--- config.mk ---
export PLATFORM = asap7
export DESIGN_NAME = uart_imem_loader
export DESIGN_NICKNAME = d
export VERILOG_FILES = /design/src/rtl/uart_imem_loader.sv
export SDC_FILE = /design/constraint.sdc
export NUM_CORES = 1
export LEC_CHECK = 0
export ABC_CLOCK_PERIOD_IN_PS = 300
export BUFFER_PORTS_ARGS = -buffer_cell BUFx2_ASAP7_75t_R
export CORE_MARGIN = 1
export CORE_UTILIZATION = 40
export CORNER = BC
export CTS_BUF_LIST = BUFx4_ASAP7_75t_R
export DETAILED_ROUTE_END_ITERATION = 8
export GPL_TIMING_DRIVEN = 0
export PLACE_DENSITY_LB_ADDON = 0.15
export SLEW_MARGIN = 0
export SYNTH_ARGS = -nofsm -noshare
export SYNTH_HDL_FRONTEND = slang
export SYNTH_SLANG_ARGS = --single-unit
--- constraint.sdc ---
# times in ps, capacitances in fF
create_clock -name CLK -period 300 [get_ports CLK]
set_input_delay 45 -clock CLK [delete_from_list [all_inputs] [get_ports CLK]]
set_output_delay 45 -clock CLK [all_outputs]
set_load 1 [all_outputs]
--- src/rtl/uart_imem_loader.sv ---
// UART boot loader: receives 0x55, a word count N, then N little-endian
// 32-bit words over 8N1 serial and writes them into instruction memory.
module uart_imem_loader #(
    parameter int CLKS_PER_BIT = 868,
    parameter int MEM_WORDS    = 14
) (
    input  logic        CLK,
    input  logic        RST_N,
    input  logic        RX,
    output logic        WE,
    output logic [31:0] A,
    output logic [31:0] WD,
    output logic        BUSY,
    output logic        DONE,
    output logic        ERR
);

    localparam int CW = $clog2(CLKS_PER_BIT);
    localparam logic [CW-1:0] BIT_LAST  = CW'(CLKS_PER_BIT - 1);
    localparam logic [CW-1:0] HALF_LAST = CW'(CLKS_PER_BIT / 2 - 1);
    localparam logic [7:0]    N_MAX     = 8'(MEM_WORDS);

    typedef enum logic [1:0] {R_IDLE, R_START, R_DATA, R_STOP} rx_st_t;
    typedef enum logic [1:0] {L_IDLE, L_COUNT, L_DATA, L_WRITE} ld_st_t;

    rx_st_t        rst;
    logic          rx_s1, rx_s2, rx_prev;
    logic [CW-1:0] cnt;
    logic [2:0]    bit_idx;
    logic [7:0]    rx_byte;
    logic          rx_vld, rx_ferr;

    always_ff @(posedge CLK or negedge RST_N) begin
        if (!RST_N) begin
            rx_s1   <= 1'b1;
            rx_s2   <= 1'b1;
            rx_prev <= 1'b1;
            rst     <= R_IDLE;
            cnt     <= '0;
            bit_idx <= '0;
            rx_byte <= '0;
            rx_vld  <= 1'b0;
            rx_ferr <= 1'b0;
        end else begin
            rx_s1   <= RX;
            rx_s2   <= rx_s1;
            rx_prev <= rx_s2;
            rx_vld  <= 1'b0;
            rx_ferr <= 1'b0;
            case (rst)
                R_IDLE: begin
                    if (rx_prev && !rx_s2) begin
                        rst <= R_START;
                        cnt <= '0;
                    end
                end
                R_START: begin
                    if (cnt == HALF_LAST) begin
                        cnt     <= '0;
                        bit_idx <= '0;
                        rst     <= rx_s2 ? R_IDLE : R_DATA;
                    end else begin
                        cnt <= cnt + 1'b1;
                    end
                end
                R_DATA: begin
                    if (cnt == BIT_LAST) begin
                        cnt     <= '0;
                        rx_byte <= {rx_s2, rx_byte[7:1]};
                        bit_idx <= bit_idx + 3'd1;
                        if (bit_idx == 3'd7)
                            rst <= R_STOP;
                    end else begin
                        cnt <= cnt + 1'b1;
                    end
                end
                R_STOP: begin
                    if (cnt == BIT_LAST) begin
                        cnt     <= '0;
                        rst     <= R_IDLE;
                        rx_vld  <= rx_s2;
                        rx_ferr <= !rx_s2;
                    end else begin
                        cnt <= cnt + 1'b1;
                    end
                end
                default: rst <= R_IDLE;
            endcase
        end
    end

    ld_st_t      lst;
    logic [7:0]  n_words;
    logic [7:0]  widx;
    logic [1:0]  bidx;
    logic [23:0] wbuf;

    always_ff @(posedge CLK or negedge RST_N) begin
        if (!RST_N) begin
            lst     <= L_IDLE;
            n_words <= '0;
            widx    <= '0;
            bidx    <= '0;
            wbuf    <= '0;
            WE      <= 1'b0;
            A       <= '0;
            WD      <= '0;
            BUSY    <= 1'b0;
            DONE    <= 1'b0;
            ERR     <= 1'b0;
        end else begin
            WE   <= 1'b0;
            DONE <= 1'b0;
            case (lst)
                L_IDLE: begin
                    if (rx_ferr) begin
                        ERR <= 1'b1;
                    end else if (rx_vld && rx_byte == 8'h55) begin
                        lst  <= L_COUNT;
                        BUSY <= 1'b1;
                        ERR  <= 1'b0;
                    end
                end
                L_COUNT: begin
                    if (rx_ferr || (rx_vld &&
                        (rx_byte == 8'd0 || rx_byte > N_MAX))) begin
                        ERR  <= 1'b1;
                        BUSY <= 1'b0;
                        lst  <= L_IDLE;
                    end else if (rx_vld) begin
                        n_words <= rx_byte;
                        widx    <= '0;
                        bidx    <= '0;
                        lst     <= L_DATA;
                    end
                end
                L_DATA: begin
                    if (rx_ferr) begin
                        ERR  <= 1'b1;
                        BUSY <= 1'b0;
                        lst  <= L_IDLE;
                    end else if (rx_vld) begin
                        bidx <= bidx + 2'd1;
                        case (bidx)
                            2'd0: wbuf[7:0]   <= rx_byte;
                            2'd1: wbuf[15:8]  <= rx_byte;
                            2'd2: wbuf[23:16] <= rx_byte;
                            default: begin
                                WE  <= 1'b1;
                                A   <= {22'b0, widx, 2'b00};
                                WD  <= {rx_byte, wbuf};
                                lst <= L_WRITE;
                            end
                        endcase
                    end
                end
                L_WRITE: begin
                    widx <= widx + 8'd1;
                    if (rx_ferr) begin
                        ERR  <= 1'b1;
                        BUSY <= 1'b0;
                        lst  <= L_IDLE;
                    end else if (widx + 8'd1 == n_words) begin
                        DONE <= 1'b1;
                        BUSY <= 1'b0;
                        lst  <= L_IDLE;
                    end else begin
                        lst <= L_DATA;
                    end
                end
                default: lst <= L_IDLE;
            endcase
        end
    end

endmodule
==> key figures, run 1 <==
Outcome
  • Status: finished, final reports clean

Cells and area
  • Fin util: 0.487
  • Final nets: 793
  • Fraction of layout cells with a size suffix above 1: 0.334
  • N_diodes: 0
  • Multi-input logic area: 32.9 um2
  • Area Growth Syn to Fin: 19.1%
  • Filler cells: 1115
  • Register area: 44.0 um2

Floorplanning
  • Die Y-Extent: 16.6 um
  • Initial Utilization: 0.409
  • Die X: 16.6 um
  • Total core area: 208 um2
  • Full die area: 275 um2
  • Num ports: 71
  • Cell Rows: 53

Yosys
  • Post-Synthesis Cell Area: 84.9 um2
  • Post-synth cell types: 36
  • Synthesized flop and latch total: 116
  • Sequential area share after synthesis: 0.518
  • Synth Instances: 582
  • Syn Area/Cell: 0.146 um2
  • Yosys Warn Count: 1

Worst setup path
  • CP max stage cell: DFFASRHQNx1
  • Critical path buffers and inverters: 1
  • Largest stage delay on the critical path: 58 ps
  • WP data arrival: 292 ps
  • Crit. End Element: flop
  • FF-to-FF Start: widx[2]$_DFFE_PN0P_
  • Critical path cell sequence: OR4x2 -> OR3x1 -> BUFx6f -> OR2x6 -> XNOR2x1 -> AND5x1 -> AND3x2
  • RR Endpoint: DONE$_DFF_PN0_
  • R2r worst-path depth: 7
  • Crit path kind: reg2reg
  • Top delay family on crit path: simple AND/OR/NAND/NOR gates
  • Max Fanout on Critical Path: 8
  • CP Launch Type: flop
  • R2R setup slack: 47 ps
  • WP data required: 339 ps

STA
  • Worst-Margin Slew: 120 ps
  • Final hold vios: 0
  • Max Clk Rate: 3950 MHz
  • Min Tclk post-route: 253 ps
  • Slew Limit Headroom: 0.626
  • Final Slew Violations: 0
  • Clock Skew: 2.89 ps
  • Final period util: 0.843
  • Final setup vio count: 0
  • Setup TNS: 0 ps
  • RSZ-0062 raised after global routing: false

Placed design
  • GPL Wtd Cong: 0.542
  • DPL Wire Length: 1080 um
  • Port Buf Inserts: 46

Flow run
  • Max cap viols: 0

Clock network
  • CTS buffer count: 17
  • Max Root-Sink Buffers: 2
  • CTS resizes: 0
  • H-tree levels: 4
  • Clk sinks: 116
  • Root Buffer: BUFx4
  • CTS tree: built
  • Clock Latency Late Sink: 53 ps
  • Worst-path clk slew: 16 ps

Routing
  • Total number of vias: 5539
  • Wl on M2: 593 um
  • Routed wl M3: 743 um
  • DR iter-0 viols: 90
  • Vias/cell: 6.09
  • WL M4: 84 um
  • Remaining antenna violation count: 0
  • DRC violations left: 0
  • Drt wl/cell: 1.62 um
  • WL final: 1470 um
  • DR pass1 iterations: 3

Global route
  • Global route total overflow: 0
  • First-pass GRT wire length: 2440 um
  • Largest net degree at the start of global routing: 49
  • Vias in the first global route: 5174
  • GRT Util Overall: 0.0669

Min path
  • Worst hold path class: in2async

Power
  • Leak Pwr: 53.8 nW
  • PD cells: 8980 nW/um2
  • Worst vdd ir: 3.47 mV
stage by stage:
step | instances | power [mW] | cell area, um2 | hold slack (ps) | setup slack (ps)
finish | 909 | 0.909 | 101 | 4.23 | 47.1
global route | 909 | 0.942 | 101 | 6.42 | 41.3
CTS | 909 | 0.917 | 101 | 7.17 | 49.0
detailed placement | 874 | 0.518 | 98.1 | 31.5 | 52.4
global placement | 872 | 0.513 | 97.4 | 30.9 | 48.4
floorplan | 720 | 0.492 | 91.0 | 19.2 | 63.9
sequential cells by signal (all words and copies together), names as in the netlist, 2 cells and up:
signal   flops
A            8
WD          32
bidx         2
bit_idx      3
cnt         10
lst          2
n_words      8
rst          2
rx_byte      8
wbuf        24
widx         8
cells in the mapped netlist (all sizes together):
cell type | number | area [um2]
AO22 | 1 | 0.131
XNOR2 | 12 | 1.95
OR5 | 4 | 0.467
NOR2 | 14 | 1.28
OR3 | 13 | 1.14
NAND3 | 2 | 0.321
AO21 | 20 | 1.75
OR4 | 11 | 1.14
OAI21 | 11 | 1.28
AND3 | 19 | 1.68
DFFASRHQN | 116 | 44.0
OR2 | 9 | 0.875
OAI22 | 2 | 0.292
TIEHI | 1 | 0.0437
AOI22 | 1 | 0.146
AO221 | 1 | 0.146
AO32 | 3 | 0.350
BUF | 57 | 4.46
NAND2 | 63 | 5.51
AND5 | 2 | 0.233
AOI21 | 26 | 3.03
OA21 | 60 | 6.12
AND4 | 9 | 0.919
INV | 79 | 3.47
OA211 | 8 | 0.933
AND2 | 37 | 3.24
TIELO | 1 | 0.0437
worst max path at each step:
stage | cells after the start | slack [ps] | to | startpoint
finish | 7 | 47 | DONE$_DFF_PN0_ | widx[2]$_DFFE_PN0P_
detailed placement | 7 | 52 | DONE$_DFF_PN0_ | widx[2]$_DFFE_PN0P_
global placement | 1 | 48 | rx_prev$_DFF_PN1_ | RST_N
global route | 7 | 41 | DONE$_DFF_PN0_ | widx[2]$_DFFE_PN0P_
floorplan | 8 | 64 | DONE$_DFF_PN0_ | widx[1]$_DFFE_PN0P_
CTS | 7 | 49 | DONE$_DFF_PN0_ | widx[2]$_DFFE_PN0P_
worst reg2reg max path: stages, from the launching register on:
cell and delay [ps]:
DFFASRHQNx1 58, OR4x2 46, OR3x1 26, BUFx6f 17, OR2x6 22, XNOR2x1 11, AND5x1 36, AND3x2 23
metal layers:
| metal | part of all wire | vias to the layer above | track usage |
|---|---|---|---|
| M1 | - | 2136 | - |
| M2 | 0.40 | 3111 | 0.150 |
| M3 | 0.51 | 220 | 0.135 |
| M4 | 0.057 | 72 | 0.0208 |
| M5 | 0.034 | 0 | 0.0223 |
| M6 | 0 | 0 | 0 |
| M7 | 0 | - | 0 |
layout by cell type (no fill, tap or decap), types with 7 or more instances in the layout:
cell type and n:
BUFx2 96, OA21x2 60, OAI21x1 11, TIELOx1 24, XNOR2x2 10, OR2x2 8, BUFx4 20, INVx2 7
AND2x2 37, AND4x1 9, INVx1 78, OA211x2 8, DFFASRHQNx1 116, AND3x1 18, AOI21x1 26, OR4x1 10
AO21x1 20, NOR2x1 13, OR3x1 13, TIEHIx1 116, NAND2x1 63
final cells by class:
cell class	count	area share
well taps	106	0.0306
flip-flops and latches	116	0.435
multi-input cells	328	0.326
clock buffers	20	0.0202
plain buffers	57	0.0441
inverters	79	0.0343
tie cells	140	0.0605
clock inverters	12	0.00807
repair buffers	51	0.0418
power breakdown:
group          switching [mW]  leakage (nW)  internal [mW]  total, mW
sequential             0.0153          11.6          0.349      0.364
combinational          0.0873          40.1         0.0581      0.145
clock                   0.224          2.04          0.174      0.399
total                   0.327          53.8          0.582      0.909
what timing repair did:
item	4_1_cts	5_1_grt
setup buffers	0	0
hold buffers	3	0
hold endpoints to repair	4	0
setup endpoints to repair	0	0
logic make-up after synthesis:
kind of cell	synth area share
xor+xnor	0.0230
buf+inv	0.0934
other cells	0.00103
simple gates	0.198
flops	0.518
compound gates	0.167
No activity file was read; power rests on OpenSTA's default activity.
==> run 2: changes to the inputs <==
ABC_AREA = 1   (was default)
ABC_CLOCK_PERIOD_IN_PS = 250   (was 300)
clock period = 250 ps   (was 300 ps; I/O delays follow)
==> run 2 against run 1 <==
  * Via count up 0.60%
  * Maximum frequency is 11% higher
  * Critical path type unchanged
  * Cell count is 3.4% higher
  * Final area is 0.74% higher
  * Combinational power up 19%
  * Utilization is 0.18 points higher
  * Largest power group unchanged
  * First-iteration DRC count is 53% higher
  * Critical path depth did not move
  * Count of clock-buffer cells in the layout unchanged
  * Non-clock buffer count is 8 lower
  * Power grew 23%
  * Sequential cell count is the same
==> key figures, run 2 <==
Cells and area
  • Largest regs: WD (32), wbuf (24), cnt (10)
  • Fraction of layout cells with a size suffix above 1: 0.216
  • Fin cells: 940
  • Most frequent cells in the layout: DFFASRHQNx1 (116), TIEHIx1 (116), NOR2x1 (105)
  • Fin area: 102 um2
  • N_diodes: 0
  • Biggest register: WD
  • Final nets: 824
  • Area Growth Syn to Fin: 19.0%
  • Number of flip-flops in the largest register: 32

Placed design
  • Port Buf Inserts: 46
  • Cells after DPL: 904
  • Post-DP Area: 98.8 um2
  • DPL Wire Length: 1120 um
  • GPL Wtd Cong: 0.542
  • Place WS: 25.4 ps

Global route
  • Vias in the first global route: 5214
  • Largest net degree at the start of global routing: 57
  • First-pass GRT wire length: 2510 um
  • GRT Util Overall: 0.0699
  • Global route total overflow: 0

Floorplanning
  • Num ports: 71
  • Full die area: 277 um2
  • Die Y-Extent: 16.6 um
  • Die X: 16.6 um
  • Total core area: 209 um2
  • Initial Utilization: 0.410
  • Cell Rows: 53

Worst setup path
  • Top delay family on crit path: simple AND/OR/NAND/NOR gates
  • FF-to-FF Start: rx_byte[1]$_DFFE_PN0P_
  • Critical path origin: rx_byte[1]$_DFFE_PN0P_
  • Critical path cell sequence: INVx1 -> OR4x1 -> NAND2x1 -> OAI21x1 -> NAND2x1 -> BUFx3 -> OA21x2
  • Most frequent CP cell: NAND2x1
  • WP data required: 289 ps
  • Crit. End Element: flop
  • CP max stage cell: DFFASRHQNx1
  • WP data arrival: 266 ps
  • R2r worst-path depth: 7
  • Max Fanout on Critical Path: 10
  • Critical path buffers and inverters: 2
  • R2R setup slack: 23 ps
  • RR Endpoint: n_words[0]$_DFFE_PN0P_
  • CP Launch Type: flop
  • Largest stage delay on the critical path: 58 ps
  • Crit path kind: reg2reg

STA
  • Final period util: 0.908
  • Final setup vio count: 0
  • Slack of the critical path: 23.1 ps
  • Worst-Margin Slew: 74.2 ps
  • Max Clk Rate: 4410 MHz
  • RSZ-0062 raised after global routing: false
  • Final Slew Violations: 0
  • Min Tclk post-route: 227 ps
  • Clock Skew: 3.62 ps
  • Final hold vios: 0
  • Slew Limit Headroom: 0.768

Clock network
  • CTS resizes: 0
  • Clk sinks: 116
  • CTS tree: built
  • H-tree levels: 4
  • CTS buffer count: 17
  • Worst-path clk slew: 16 ps
  • Max Root-Sink Buffers: 2
  • Root Buffer: BUFx4
  • Post-CTS Setup Inserts: 0
  • Hold buffer count at CTS: 4
  • Clock Latency Late Sink: 54 ps

Power
  • Worst vdd ir: 3.51 mV
  • PD cells: 11000 nW/um2
  • Leak Pwr: 50.6 nW

Yosys
  • Largest area contributor in the netlist: DFFASRHQNx1
  • Adder-cell share of the synthesized area: 0
  • Yosys Warn Count: 1
  • Xor-xnor portion of the synthesized cell area: 0.0152
  • Synth Instances: 612
  • Top cells by count, synth: DFFASRHQNx1 (116), NOR2x1 (105), INVx1 (94), AO21x1 (92), BUFx2 (32)
  • Post-Synthesis Cell Area: 85.6 um2
  • Syn Area/Cell: 0.140 um2
  • Simple-gate area share of the yosys netlist: 0.223
  • Top cells by area, synth: DFFASRHQNx1 (51%), NOR2x1 (11%), AO21x1 (9.4%), INVx1 (4.8%), NAND2x1 (2.9%)
  • Synthesized flop and latch total: 116
  • Sequential area share after synthesis: 0.514
  • Complex-gate fraction of the synthesized area: 0.146
  • Post-synth cell types: 34
  • Most common cell in the netlist: DFFASRHQNx1
  • Most used DFF post-synth: DFFASRHQNx1
  • Async S/R FF share, synth: 1.00
  • Largest family of logic cells by synthesized area: simple AND/OR/NAND/NOR gates
  • Synth top area share: 0.514

Routing
  • Wl on M2: 619 um
  • DRC violations left: 0
  • WL M4: 87 um
  • WL final: 1530 um
  • Drt wl/cell: 1.63 um
  • Total number of vias: 5572
  • Remaining antenna violation count: 0
  • Routed wl M3: 776 um
  • DR iter-0 viols: 138
  • DR pass1 iterations: 3
  • Vias/cell: 5.93

Min path
  • Worst hold path class: in2async

Outcome
  • Status: finished, final reports clean

Flow run
  • Max cap viols: 0
run 2: cell count changes after synthesis, sizes merged, moves of 9 or more:
cell	change
NOR2	+93
AO21	+72
INV	+23
NAND2	-31
AOI21	-17
XNOR2	-10
OA21	-52
AND2	-22
BUF	-9
OR3	-12
run 2: layout make-up:
type | instances | area [um2]
fillers | 1138 | 107
flip-flops and latches | 116 | 44.0
multi-input cells | 344 | 32.9
tie cells | 140 | 6.12
inverters | 102 | 4.64
repair buffers | 52 | 4.30
plain buffers | 48 | 4.02
well taps | 106 | 3.09
clock buffers | 20 | 2.04
clock inverters | 12 | 0.802
run 2: stage by stage:
| step | hold slack (ps) | power, mW | setup TNS (ps) | util |
|---|---|---|---|---|
| final | 1.66 | 1.12 | 0 | 0.488 |
| after global placement | 31.4 | 0.642 | -10.6 | 0.470 |
| after floorplan | 11.7 | 0.618 | 0 | - |
| after CTS | 1.61 | 1.12 | 0 | 0.488 |
| after global routing | 1.09 | 1.16 | 0 | 0.488 |
| after detailed placement | 31.4 | 0.647 | 0 | 0.473 |
run 2: cell families after synthesis:
family | after synthesis
and+or+nand+nor | 205
buffers and inverters | 150
AOI/OAI and AO/OA | 131
DFF | 116
xor gates and xnor gates | 8
other | 2
run 2: tightest hold or removal path, cell delays in order:
cell	delay (ps)
BUFx2	10
BUFx3	13
BUFx16f	16
run 2: power breakdown:
part | switching (mW) | internal (mW)
clock network | 0.269 | 0.208
registers | 0.0264 | 0.439
logic | 0.0936 | 0.0793
run 2: worst max-delay path by stage:
stage | to | depth (start not counted)
6_report | n_words[0]$_DFFE_PN0P_ | 7
5_1_grt | n_words[0]$_DFFE_PN0P_ | 7
4_1_cts | n_words[0]$_DFFE_PN0P_ | 7
3_5_place_dp | n_words[2]$_DFFE_PN0P_ | 7
3_3_place_gp | rx_s1$_DFF_PN1_ | 1
2_1_floorplan | BUSY$_DFFE_PN0P_ | 10
run 2: per-layer routing:
| metal | GRT usage | part of all wire | vias up |
|---|---|---|---|
| M2 | 0.155 | 0.40 | 3101 |
| M6 | 0 | 0 | 0 |
| M5 | 0.0237 | 0.031 | 0 |
| M3 | 0.142 | 0.51 | 226 |
| M1 | - | - | 2185 |
| M7 | 0 | 0 | - |
| M4 | 0.0215 | 0.057 | 60 |
==> run 3: changes to the inputs <==
CELL_PAD_IN_SITES_DETAIL_PLACEMENT = 1   (was default)
CELL_PAD_IN_SITES_GLOBAL_PLACEMENT = 1   (was default)
CORE_MARGIN = 0.75   (was 1)
==> run 3 against run 2 <==
  * Die area shrank 5.9%
  * Worst hold slack better by 2.5 ps
  * Wire length is 6.3% higher
==> key figures, run 3 (synthesized netlist as in run 2, its figures left out) <==
Power
  • PD cells: 11000 nW/um2
  • Leak Pwr: 50.5 nW
  • Worst vdd ir: 3.51 mV

STA
  • RSZ-0062 raised after global routing: false
  • Max Clk Rate: 4320 MHz
  • Slew Limit Headroom: 0.689
  • Final Slew Violations: 0
  • Worst-Margin Slew: 99.5 ps
  • Clock Skew: 4.10 ps
  • Min Tclk post-route: 231 ps
  • Final Hold Slack: 4.17 ps
  • Final period util: 0.925
  • Final setup vio count: 0
  • Slack of the critical path: 18.7 ps
  • Setup TNS: 0 ps
  • Final hold vios: 0

Worst setup path
  • Crit path kind: reg2reg
  • Crit. End Element: flop
  • R2R setup slack: 19 ps
  • FF-to-FF Start: rx_byte[1]$_DFFE_PN0P_
  • WP data required: 289 ps
  • WP data arrival: 270 ps
  • R2r worst-path depth: 7
  • RR Endpoint: n_words[2]$_DFFE_PN0P_
  • CP Launch Type: flop
  • Max Fanout on Critical Path: 10

Cells and area
  • Largest regs: WD (32), wbuf (24), cnt (10)
  • Biggest register: WD
  • Number of flip-flops in the largest register: 32
  • Area Growth Syn to Fin: 18.8%
  • N_diodes: 0
  • Fraction of layout cells with a size suffix above 1: 0.214
  • Fin util: 0.488
  • Final nets: 823
  • Most frequent cells in the layout: DFFASRHQNx1 (116), TIEHIx1 (116), NOR2x1 (105)
  • Fin cells: 938

Global route
  • First-pass GRT wire length: 2690 um
  • Global route total overflow: 0
  • Vias in the first global route: 5614
  • GRT Util Overall: 0.0795
  • Largest net degree at the start of global routing: 60

Flow run
  • Max cap viols: 0

Clock network
  • CTS buffer count: 17
  • Clock Latency Late Sink: 54 ps
  • Worst-path clk slew: 17 ps
  • Root Buffer: BUFx4
  • CTS tree: built
  • H-tree levels: 4
  • CTS resizes: 0
  • Post-CTS Setup Inserts: 0
  • Max Root-Sink Buffers: 2
  • Clk sinks: 116
  • Hold buffer count at CTS: 3

Routing
  • WL M4: 85 um
  • Routed wl M3: 842 um
  • Total number of vias: 5611
  • DR iter-0 viols: 98
  • Vias/cell: 5.98
  • WL final: 1630 um
  • Drt wl/cell: 1.74 um
  • DRC violations left: 0
  • Remaining antenna violation count: 0
  • DR pass1 iterations: 2
  • Wl on M2: 656 um

Floorplanning
  • Num ports: 71
  • Full die area: 260 um2
  • Total core area: 209 um2
  • Die X: 16.1 um
  • Die Y-Extent: 16.1 um
  • Cell Rows: 53
  • Initial Utilization: 0.410

Placed design
  • Place WS: 23.2 ps
  • DPL Wire Length: 1190 um
  • GPL Wtd Cong: 0.539
  • Port Buf Inserts: 46
  • Cells after DPL: 904

Min path
  • Worst hold path class: in2reg
  • Hold wc startpoint: RX
  • Hold EP: rx_s1$_DFF_PN1_
  • Hold Crit Depth: 3

Outcome
  • Status: finished, final reports clean
-- run 3: layout make-up --
| cell class | count | area, um2 |
|---|---|---|
| flip-flops and latches | 116 | 44.0 |
| well taps | 106 | 3.09 |
| repair buffers | 51 | 4.23 |
| plain buffers | 48 | 4.02 |
| inverters | 102 | 4.64 |
| clock buffers | 19 | 1.94 |
| multi-input cells | 344 | 32.9 |
| fillers | 1469 | 107 |
| clock inverters | 12 | 0.831 |
| tie cells | 140 | 6.12 |
-- run 3: worst max path at each step --
stage / slack [ps] / startpoint / depth (start not counted) / endpoint
after global placement: -2 / RST_N / 1 / rx_s2$_DFF_PN1_
after floorplan: 48 / widx[4]$_DFFE_PN0P_ / 10 / BUSY$_DFFE_PN0P_
final: 19 / rx_byte[1]$_DFFE_PN0P_ / 7 / n_words[2]$_DFFE_PN0P_
after global routing: 12 / rx_byte[1]$_DFFE_PN0P_ / 7 / n_words[0]$_DFFE_PN0P_
after detailed placement: 23 / rx_byte[1]$_DFFE_PN0P_ / 7 / n_words[2]$_DFFE_PN0P_
after CTS: 21 / rx_byte[1]$_DFFE_PN0P_ / 7 / n_words[0]$_DFFE_PN0P_
-- run 3: critical path, cell delays in order, from the launching register on --
cell,delay (ps)
DFFASRHQNx1,57
INVx1,29
OR4x1,32
NAND2x1,10
OAI21x1,19
NAND2x1,22
BUFx3,24
OA21x2,19
-- run 3: layer usage --
layer,GRT usage,vias to the layer above,part of all wire
M1,-,2181,-
M2,0.175,3186,0.40
M3,0.167,193,0.52
M4,0.0226,51,0.052
M5,0.0236,0,0.026
M6,0,0,0
M7,0,-,0
-- run 3: power breakdown --
| part | switching, mW | total (mW) | internal (mW) | leakage (nW) |
|---|---|---|---|---|
| clock network | 0.273 | 0.474 | 0.200 | 1.98 |
| registers | 0.0272 | 0.466 | 0.439 | 11.7 |
| logic | 0.0958 | 0.175 | 0.0790 | 36.8 |
-- run 3: stage by stage --
| step | power, mW | cell area, um2 |
|---|---|---|
| 5_1_grt | 1.16 | 102 |
| 4_1_cts | 1.12 | 102 |
| 6_report | 1.11 | 102 |
| 2_1_floorplan | 0.618 | 91.6 |
| 3_3_place_gp | 0.642 | 98.1 |
| 3_5_place_dp | 0.649 | 98.8 |
